$ cat src/rtl/gauss_pkg.sv
// Shared constants, kernel weights and FSM encoding for the 3x3 Gaussian filter.
package gauss_pkg;

    localparam int PIX_W_DEF  = 12;
    localparam int ADDR_W_DEF = 18;
    localparam int CH_W       = 4;
    localparam int ACC_W      = 8;
    localparam int WT_W       = 5;

    // Edge pixels pass through the same accumulator with weight 16, so sum/16 equals the input.
    localparam logic [WT_W-1:0] W_CORNER = 5'd1;
    localparam logic [WT_W-1:0] W_SIDE   = 5'd2;
    localparam logic [WT_W-1:0] W_CENTRE = 5'd4;
    localparam logic [WT_W-1:0] W_EDGE   = 5'd16;

    typedef enum logic [2:0] {
        S_IDLE,
        S_FETCH,
        S_DRAIN,
        S_WRITE,
        S_DONE
    } state_t;

    // Weight of a kernel tap numbered 0..8 in row-major order.
    function automatic logic [WT_W-1:0] tap_weight(input logic [3:0] tap);
        case (tap)
            4'd4:                    return W_CENTRE;
            4'd1, 4'd3, 4'd5, 4'd7:  return W_SIDE;
            default:                 return W_CORNER;
        endcase
    endfunction

endpackage

$ cat src/rtl/gauss_filter_if.sv
// Frame-buffer read port, filtered-pixel write port and start/busy/done control.
interface gauss_filter_if #(
    parameter int ADDR_W = gauss_pkg::ADDR_W_DEF,
    parameter int PIX_W  = gauss_pkg::PIX_W_DEF
);
    logic              start;
    logic              busy;
    logic              done;
    logic [ADDR_W-1:0] RdAddr;
    logic [PIX_W-1:0]  RdData;
    logic [PIX_W-1:0]  GaussDin;
    logic              GaussWea;
    logic [ADDR_W-1:0] GaussAddr;

    modport master (
        input  start, RdData,
        output busy, done, RdAddr, GaussDin, GaussWea, GaussAddr
    );

    modport slave (
        output start, RdData,
        input  busy, done, RdAddr, GaussDin, GaussWea, GaussAddr
    );
endinterface

$ cat src/rtl/gauss_acc.sv
// One colour channel: weighted sum of 4-bit samples into an 8-bit accumulator.
module gauss_acc
    import gauss_pkg::*;
(
    input  logic              clk,
    input  logic              rst_n,
    input  logic              clr,
    input  logic              en,
    input  logic [WT_W-1:0]   weight,
    input  logic [CH_W-1:0]   din,
    output logic [ACC_W-1:0]  sum
);

    logic [ACC_W-1:0] prod;

    assign prod = ACC_W'(weight) * ACC_W'(din);

    // NOTE: state registers use <= so every accumulator and the FSM see the same pre-edge values.
    always_ff @(posedge clk or negedge rst_n) begin
        if (!rst_n)  sum <= '0;
        else if (clr) sum <= '0;
        else if (en)  sum <= sum + prod;
    end

endmodule

$ cat src/rtl/gauss_filter.sv
// Raster-order 3x3 Gaussian filter: 9 reads per interior pixel, centre copy on the border.
module gauss_filter
    import gauss_pkg::*;
#(
    parameter int IMG_W  = 320,
    parameter int IMG_H  = 240,
    parameter int ADDR_W = ADDR_W_DEF,
    parameter int PIX_W  = PIX_W_DEF
) (
    input  logic           clk,
    input  logic           rst_n,
    gauss_filter_if.master bus
);

    localparam int XW = $clog2(IMG_W);
    localparam int YW = $clog2(IMG_H);
    localparam logic [XW-1:0]     X_LAST   = XW'(IMG_W - 1);
    localparam logic [YW-1:0]     Y_LAST   = YW'(IMG_H - 1);
    localparam logic [ADDR_W-1:0] ROW_STEP = ADDR_W'(IMG_W - 2);
    localparam logic [ADDR_W-1:0] UP_LEFT  = ADDR_W'(IMG_W + 1);

    state_t            state;
    logic [XW-1:0]     x, x_nxt;
    logic [YW-1:0]     y, y_nxt;
    logic [ADDR_W-1:0] cen, cen_nxt;
    logic [ADDR_W-1:0] rd_addr, gauss_addr;
    logic [3:0]        tap;
    logic [1:0]        col;
    logic              inner, inner_nxt, last_pix, fetch_last;
    logic              busy, done, wea;
    logic              acc_clr, acc_en;
    logic [WT_W-1:0]   wt;
    logic [ACC_W-1:0]  ch_sum [3];

    // NOTE: every always_comb output is assigned on every path, so no latch is inferred.
    always_comb begin
        last_pix = (x == X_LAST) && (y == Y_LAST);
        x_nxt    = x + 1'b1;
        y_nxt    = y;
        if (x == X_LAST) begin
            x_nxt = '0;
            y_nxt = y + 1'b1;
        end
        cen_nxt   = cen + 1'b1;
        inner_nxt = (x_nxt != '0) && (x_nxt != X_LAST) && (y_nxt != '0) && (y_nxt != Y_LAST);
    end

    // Data returning in a cycle belongs to the tap issued one cycle earlier.
    always_comb begin
        fetch_last = inner ? (tap == 4'd8) : 1'b1;
        acc_clr    = (state == S_IDLE && bus.start) || (state == S_WRITE && !last_pix);
        acc_en     = (state == S_FETCH && tap != 4'd0) || (state == S_DRAIN);
        wt         = W_EDGE;
        if (inner) wt = (state == S_DRAIN) ? tap_weight(tap) : tap_weight(tap - 4'd1);
    end

    for (genvar c = 0; c < 3; c++) begin : g_ch
        gauss_acc u_acc (
            .clk    (clk),
            .rst_n  (rst_n),
            .clr    (acc_clr),
            .en     (acc_en),
            .weight (wt),
            .din    (bus.RdData[c*CH_W +: CH_W]),
            .sum    (ch_sum[c])
        );
    end

    always_ff @(posedge clk or negedge rst_n) begin
        if (!rst_n) begin
            state      <= S_IDLE;
            x          <= '0;
            y          <= '0;
            cen        <= '0;
            rd_addr    <= '0;
            gauss_addr <= '0;
            tap        <= '0;
            col        <= '0;
            inner      <= 1'b0;
            busy       <= 1'b0;
            done       <= 1'b0;
            wea        <= 1'b0;
        end else begin
            case (state)
                S_IDLE: if (bus.start) begin
                    state   <= S_FETCH;
                    busy    <= 1'b1;
                    x       <= '0;
                    y       <= '0;
                    cen     <= '0;
                    rd_addr <= '0;
                    inner   <= 1'b0;
                    tap     <= '0;
                    col     <= '0;
                end
                S_FETCH: if (fetch_last) begin
                    state <= S_DRAIN;
                end else begin
                    tap <= tap + 1'b1;
                    if (col == 2'd2) begin
                        col     <= '0;
                        rd_addr <= rd_addr + ROW_STEP;
                    end else begin
                        col     <= col + 1'b1;
                        rd_addr <= rd_addr + 1'b1;
                    end
                end
                S_DRAIN: begin
                    state      <= S_WRITE;
                    wea        <= 1'b1;
                    gauss_addr <= cen;
                end
                S_WRITE: begin
                    wea <= 1'b0;
                    if (last_pix) begin
                        state <= S_DONE;
                        done  <= 1'b1;
                        busy  <= 1'b0;
                    end else begin
                        state   <= S_FETCH;
                        x       <= x_nxt;
                        y       <= y_nxt;
                        cen     <= cen_nxt;
                        inner   <= inner_nxt;
                        tap     <= '0;
                        col     <= '0;
                        rd_addr <= inner_nxt ? cen_nxt - UP_LEFT : cen_nxt;
                    end
                end
                S_DONE: begin
                    done  <= 1'b0;
                    state <= S_IDLE;
                end
                default: state <= S_IDLE;
            endcase
        end
    end

    assign bus.busy      = busy;
    assign bus.done      = done;
    assign bus.RdAddr    = rd_addr;
    assign bus.GaussWea  = wea;
    assign bus.GaussAddr = gauss_addr;
    assign bus.GaussDin  = PIX_W'({CH_W'(ch_sum[2] >> CH_W),
                                   CH_W'(ch_sum[1] >> CH_W),
                                   CH_W'(ch_sum[0] >> CH_W)});

endmodule

$ cat src/flat_wrapper.sv
// flat-port wrapper written by rule: the top's interface ports become plain ports
module gauss_filter_flat import gauss_pkg::*;
#(
    parameter int IMG_W  = 320,
    parameter int IMG_H  = 240,
    parameter int ADDR_W = ADDR_W_DEF,
    parameter int PIX_W  = PIX_W_DEF
)
  (clk, rst_n, bus_start, bus_RdData, bus_busy, bus_done, bus_RdAddr, bus_GaussDin, bus_GaussWea, bus_GaussAddr);
  gauss_filter_if #(.ADDR_W(ADDR_W), .PIX_W(PIX_W)) bus_i ();
  input  logic clk;
  input  logic rst_n;
  input wire logic [$bits(bus_i.start)-1:0] bus_start;
  input wire logic [$bits(bus_i.RdData)-1:0] bus_RdData;
  output wire logic [$bits(bus_i.busy)-1:0] bus_busy;
  output wire logic [$bits(bus_i.done)-1:0] bus_done;
  output wire logic [$bits(bus_i.RdAddr)-1:0] bus_RdAddr;
  output wire logic [$bits(bus_i.GaussDin)-1:0] bus_GaussDin;
  output wire logic [$bits(bus_i.GaussWea)-1:0] bus_GaussWea;
  output wire logic [$bits(bus_i.GaussAddr)-1:0] bus_GaussAddr;
  assign bus_i.start = bus_start;
  assign bus_i.RdData = bus_RdData;
  assign bus_busy = bus_i.busy;
  assign bus_done = bus_i.done;
  assign bus_RdAddr = bus_i.RdAddr;
  assign bus_GaussDin = bus_i.GaussDin;
  assign bus_GaussWea = bus_i.GaussWea;
  assign bus_GaussAddr = bus_i.GaussAddr;
  gauss_filter #(.IMG_W(IMG_W), .IMG_H(IMG_H), .ADDR_W(ADDR_W), .PIX_W(PIX_W)) u_core (.clk(clk), .rst_n(rst_n), .bus(bus_i));
endmodule
$ cat config.mk
export PLATFORM = ihp-sg13g2
export DESIGN_NAME = gauss_filter_flat
export DESIGN_NICKNAME = d
export VERILOG_FILES = /design/src/rtl/gauss_pkg.sv /design/src/rtl/gauss_filter_if.sv /design/src/rtl/gauss_acc.sv /design/src/rtl/gauss_filter.sv /design/src/flat_wrapper.sv
export SDC_FILE = /design/constraint.sdc
export NUM_CORES = 1
export LEC_CHECK = 0
export BUFFER_PORTS_ARGS = -buffer_cell sg13g2_buf_2
export CAP_MARGIN = 20
export CORE_ASPECT_RATIO = 2
export CORE_MARGIN = 25
export CORE_UTILIZATION = 45
export DETAILED_ROUTE_END_ITERATION = 6
export PLACE_DENSITY = 0.71
export SLEW_MARGIN = 20
export SYNTH_ARGS = -nofsm -noshare
export SYNTH_HDL_FRONTEND = slang
export SYNTH_SLANG_ARGS = --single-unit
export TNS_END_PERCENT = 10
$ cat constraint.sdc
create_clock -name clk -period 5.7 [get_ports clk]
set_clock_uncertainty 0.05 [all_clocks]
set_input_delay 0.855 -clock clk [delete_from_list [all_inputs] [get_ports clk]]
set_output_delay 0.855 -clock clk [all_outputs]
set_load 0.02 [all_outputs]
==> impl_metrics.env <==
export IMPL_status="finished with violations"
export IMPL_violations="max-fanout violations"
export IMPL_ys_warn_count=1
export IMPL_holdCritPathClass="flop to flop"
export IMPL_hold_path_startpoint="u_core.x[5]"
export IMPL_maxCapViolCount=0
export IMPL_reg2reg_slack_ps=2730
export IMPL_p_per_area_nw_per_um2=118
export IMPL_die_x_um=173
export IMPL_yosysUniqueCellTypes=35
export IMPL_die_h_um=296
export IMPL_slew_headroom=0.792
export IMPL_r2r_end="u_core.bus.RdAddr[17]"
export IMPL_sw_frac_of_total=0.151
export IMPL_clockBufferDepth=2
export IMPL_avgViaCountPerCell=6.93
export IMPL_max_vdd_ir_drop_mv=3.41
export IMPL_remaining_drc_errors=0
export IMPL_cts_root_buffer="buf_8"
export IMPL_postSynthAreaPerCell_um2=14.1
export IMPL_initial_utilization=0.461
export IMPL_layout_min_cycle_time_ps=2970
export IMPL_clk_pin_slew_ps=30
export IMPL_crit_type="flop to flop"
export IMPL_end_kind="flop"
export IMPL_place_area_um2=13700
export IMPL_post_route_period_util=0.521
export IMPL_syn_nets=986
export IMPL_post_route_cell_area_um2=14400
export IMPL_htreeDepth=4
export IMPL_dp_hpwl_um=22400
export IMPL_grt_pass1_wl_um=44300
export IMPL_cts_buffers=17
export IMPL_setup_tns_ps=0
export IMPL_final_hold_viol_count=0
export IMPL_pin_count=66
export IMPL_setup_viol=0
export IMPL_syn_area_um2=13700
export IMPL_critical_path_peak_fanout=8
export IMPL_sequentialPowerShare=0.594
export IMPL_clk_latency_ps=300
export IMPL_cp_cell_sequence="and4_1 -> nand4_1 -> nor2_2 -> and2_1 -> nor2b_1 -> nor3_1 -> o21ai_1 -> buf_1 -> a21o_1 -> nand4_1 -> nor2b_1 -> nor4_1 -> or4_1"
export IMPL_dr_pass1_iters=5
export IMPL_topRoutingLayerUsed="Metal4"
export IMPL_max_freq_mhz=337
export IMPL_ctsHoldBuffers=0
export IMPL_routed_wl_um=28400
export IMPL_diodes=0
export IMPL_fillers=1783
export IMPL_gp_congestion=0.500
export IMPL_routed_wl_metal3_um=10700
export IMPL_ant_nets=0
export IMPL_drv_slew=0
export IMPL_power_leakage_nw=1010
export IMPL_p_int_mw=1.45
export IMPL_hold_slack_ps=249
export IMPL_dp_slack_ps=2760
export IMPL_ys_seq_elements=108
export IMPL_wl_metal2_um=15800
export IMPL_core_um2=29600
export IMPL_grt_max_degree=17
export IMPL_final_setup_worst_slack_ps=2730
export IMPL_num_rows=64
export IMPL_cts_setup_buffers=0
export IMPL_holdPathEnd="u_core.x[5]"
export IMPL_ys_seq_area_frac=0.387
export IMPL_metal4_wirelength_um=1900
export IMPL_rsz0062_at_grt="false"
export IMPL_area_growth_syn_to_layout_pct=5.69
export IMPL_arrival_ps=3100
export IMPL_grt_pass1_vias=6474
export IMPL_cpPeakStageDelay_ps=400
export IMPL_pwr_share_comb=0.025
export IMPL_fin_nets=1022
export IMPL_drive_gt1_frac=0.0932
export IMPL_wl_per_cell_um=28.1
export IMPL_required_ps=5830
export IMPL_whs_path_depth=1
export IMPL_drv_fanout=1
export IMPL_via_count=6996
export IMPL_switchingPower_mw=0.258
export IMPL_cts_resized=0
export IMPL_syn_instance_count=971
export IMPL_tritoncts="done"
export IMPL_crit_path_start_kind="flop"
export IMPL_cp_slowest_cell="o21ai_1"
export IMPL_ff2ff_path_depth=13
export IMPL_cts_sinks=108
export IMPL_tightest_slew_ps=521
export IMPL_die_area_um2=51300
export IMPL_antenna_found_initial=0
export IMPL_worstReg2RegStart="u_core.x[4]"
export IMPL_pwr_share_clk=0.382
export IMPL_io_buffer_count=65
export IMPL_drt_iter0_markers=515
export IMPL_overflow=0
export IMPL_grtUsageTotal=0.0732
export IMPL_nWellTaps=0
-- how the worst max path moves through the flow --
stage / slack (ps) / endpoint / start
floorplan: 3290 / u_core.g_ch[0].u_acc.sum[7] / bus_RdData[1]
global placement: 2850 / u_core.bus.RdAddr[17] / u_core.x[4]
detailed placement: 2760 / u_core.bus.RdAddr[17] / u_core.x[4]
CTS: 2750 / u_core.bus.RdAddr[17] / u_core.x[4]
global route: 2440 / u_core.bus.RdAddr[17] / u_core.x[0]
finish: 2730 / u_core.bus.RdAddr[17] / u_core.x[4]
-- synthesized netlist by cell type (all sizes together) --
| library cell | instances | area (µm²) |
|---|---|---|
| and4 | 7 | 102 |
| nor2 | 80 | 591 |
| nor4 | 14 | 185 |
| nand3b | 11 | 140 |
| nor3 | 27 | 245 |
| or4 | 3 | 43.5 |
| nand2b | 11 | 99.8 |
| a21oi | 64 | 586 |
| inv | 35 | 191 |
| a21o | 26 | 330 |
| and2 | 26 | 240 |
| or3 | 5 | 63.5 |
| buf | 117 | 1090 |
| nor2b | 21 | 198 |
| xor2 | 19 | 276 |
| a22oi | 34 | 369 |
| o21ai | 122 | 1110 |
| nand2 | 93 | 675 |
| or2 | 12 | 111 |
| a221oi | 12 | 174 |
| nand4 | 18 | 196 |
| mux2 | 24 | 435 |
| nand3 | 45 | 408 |
| and3 | 11 | 140 |
| xnor2 | 26 | 377 |
| dfrbpq | 108 | 5290 |
-- layer usage --
metal   GRT usage  vias to the layer above
Metal1          -                     3494
Metal2      0.209                     3214
Metal3     0.0932                      288
Metal4    0.00418                        0
Metal5          0                        -
-- state kept, by name (all words and copies together), names as in the netlist, 2 cells and up --
signal	flops
u_core.bus.GaussAddr	18
u_core.cen	18
u_core.bus.RdAddr	18
u_core.tap	4
u_core.col	2
u_core.g_ch.u_acc.sum	24
u_core.x	9
u_core.y	8
u_core.state	3
-- stage by stage --
step / util / std cells / power (mW)
global placement: 0.461 / 988 / 1.06
CTS: 0.488 / 1009 / 1.72
detailed placement: 0.461 / 988 / 1.07
global route: 0.488 / 1009 / 1.75
finish: 0.488 / 1009 / 1.71
floorplan: - / 971 / 1.05
-- critical path, delay by kind of cell, from the launching register on --
family | cells | cell delay (ps)
AOI/OAI and AO/OA | 2 | 580
DFF | 1 | 210
buffers and inverters | 1 | 290
and+or+nand+nor | 10 | 1730
-- cells in the final DEF (no fill, tap or decap), drive strengths merged, types with 27 or more instances in the layout --
cell type	instances
buf	151
o21ai	122
dfrbpq	108
nand2	93
nor2	80
a21oi	64
nand3	45
inv	39
a22oi	34
nor3	27
-- area by class of cell --
type,instances,area [µm²],share of cell area
clock inverters,4,21.8,0.00151
flip-flops and latches,108,5290,0.367
multi-input cells,711,7090,0.491
repair buffers,134,1090,0.0755
clock buffers,17,749,0.0519
inverters,35,191,0.0132
-- kinds of logic (layout without fill, tap and decap cells) --
logic type,after synthesis,count (layout),share of synthesized area
buffers and inverters,152,190,0.0934
and+or+nand+nor,384,384,0.252
xor gates and xnor gates,45,45,0.0478
DFF,108,108,0.387
muxes,24,24,0.0319
AOI/OAI and AO/OA,258,258,0.188
-- power groups by stage --
stage / combinational [mW] / sequential [mW] / clock, mW
2_1_floorplan: 0.0223 / 1.02 / 0
3_3_place_gp: 0.0417 / 1.02 / 0
3_5_place_dp: 0.0423 / 1.02 / 0
4_1_cts: 0.0425 / 1.01 / 0.661
5_1_grt: 0.0475 / 1.01 / 0.685
6_report: 0.0424 / 1.01 / 0.652
No activity file was read; power rests on OpenSTA's default activity.
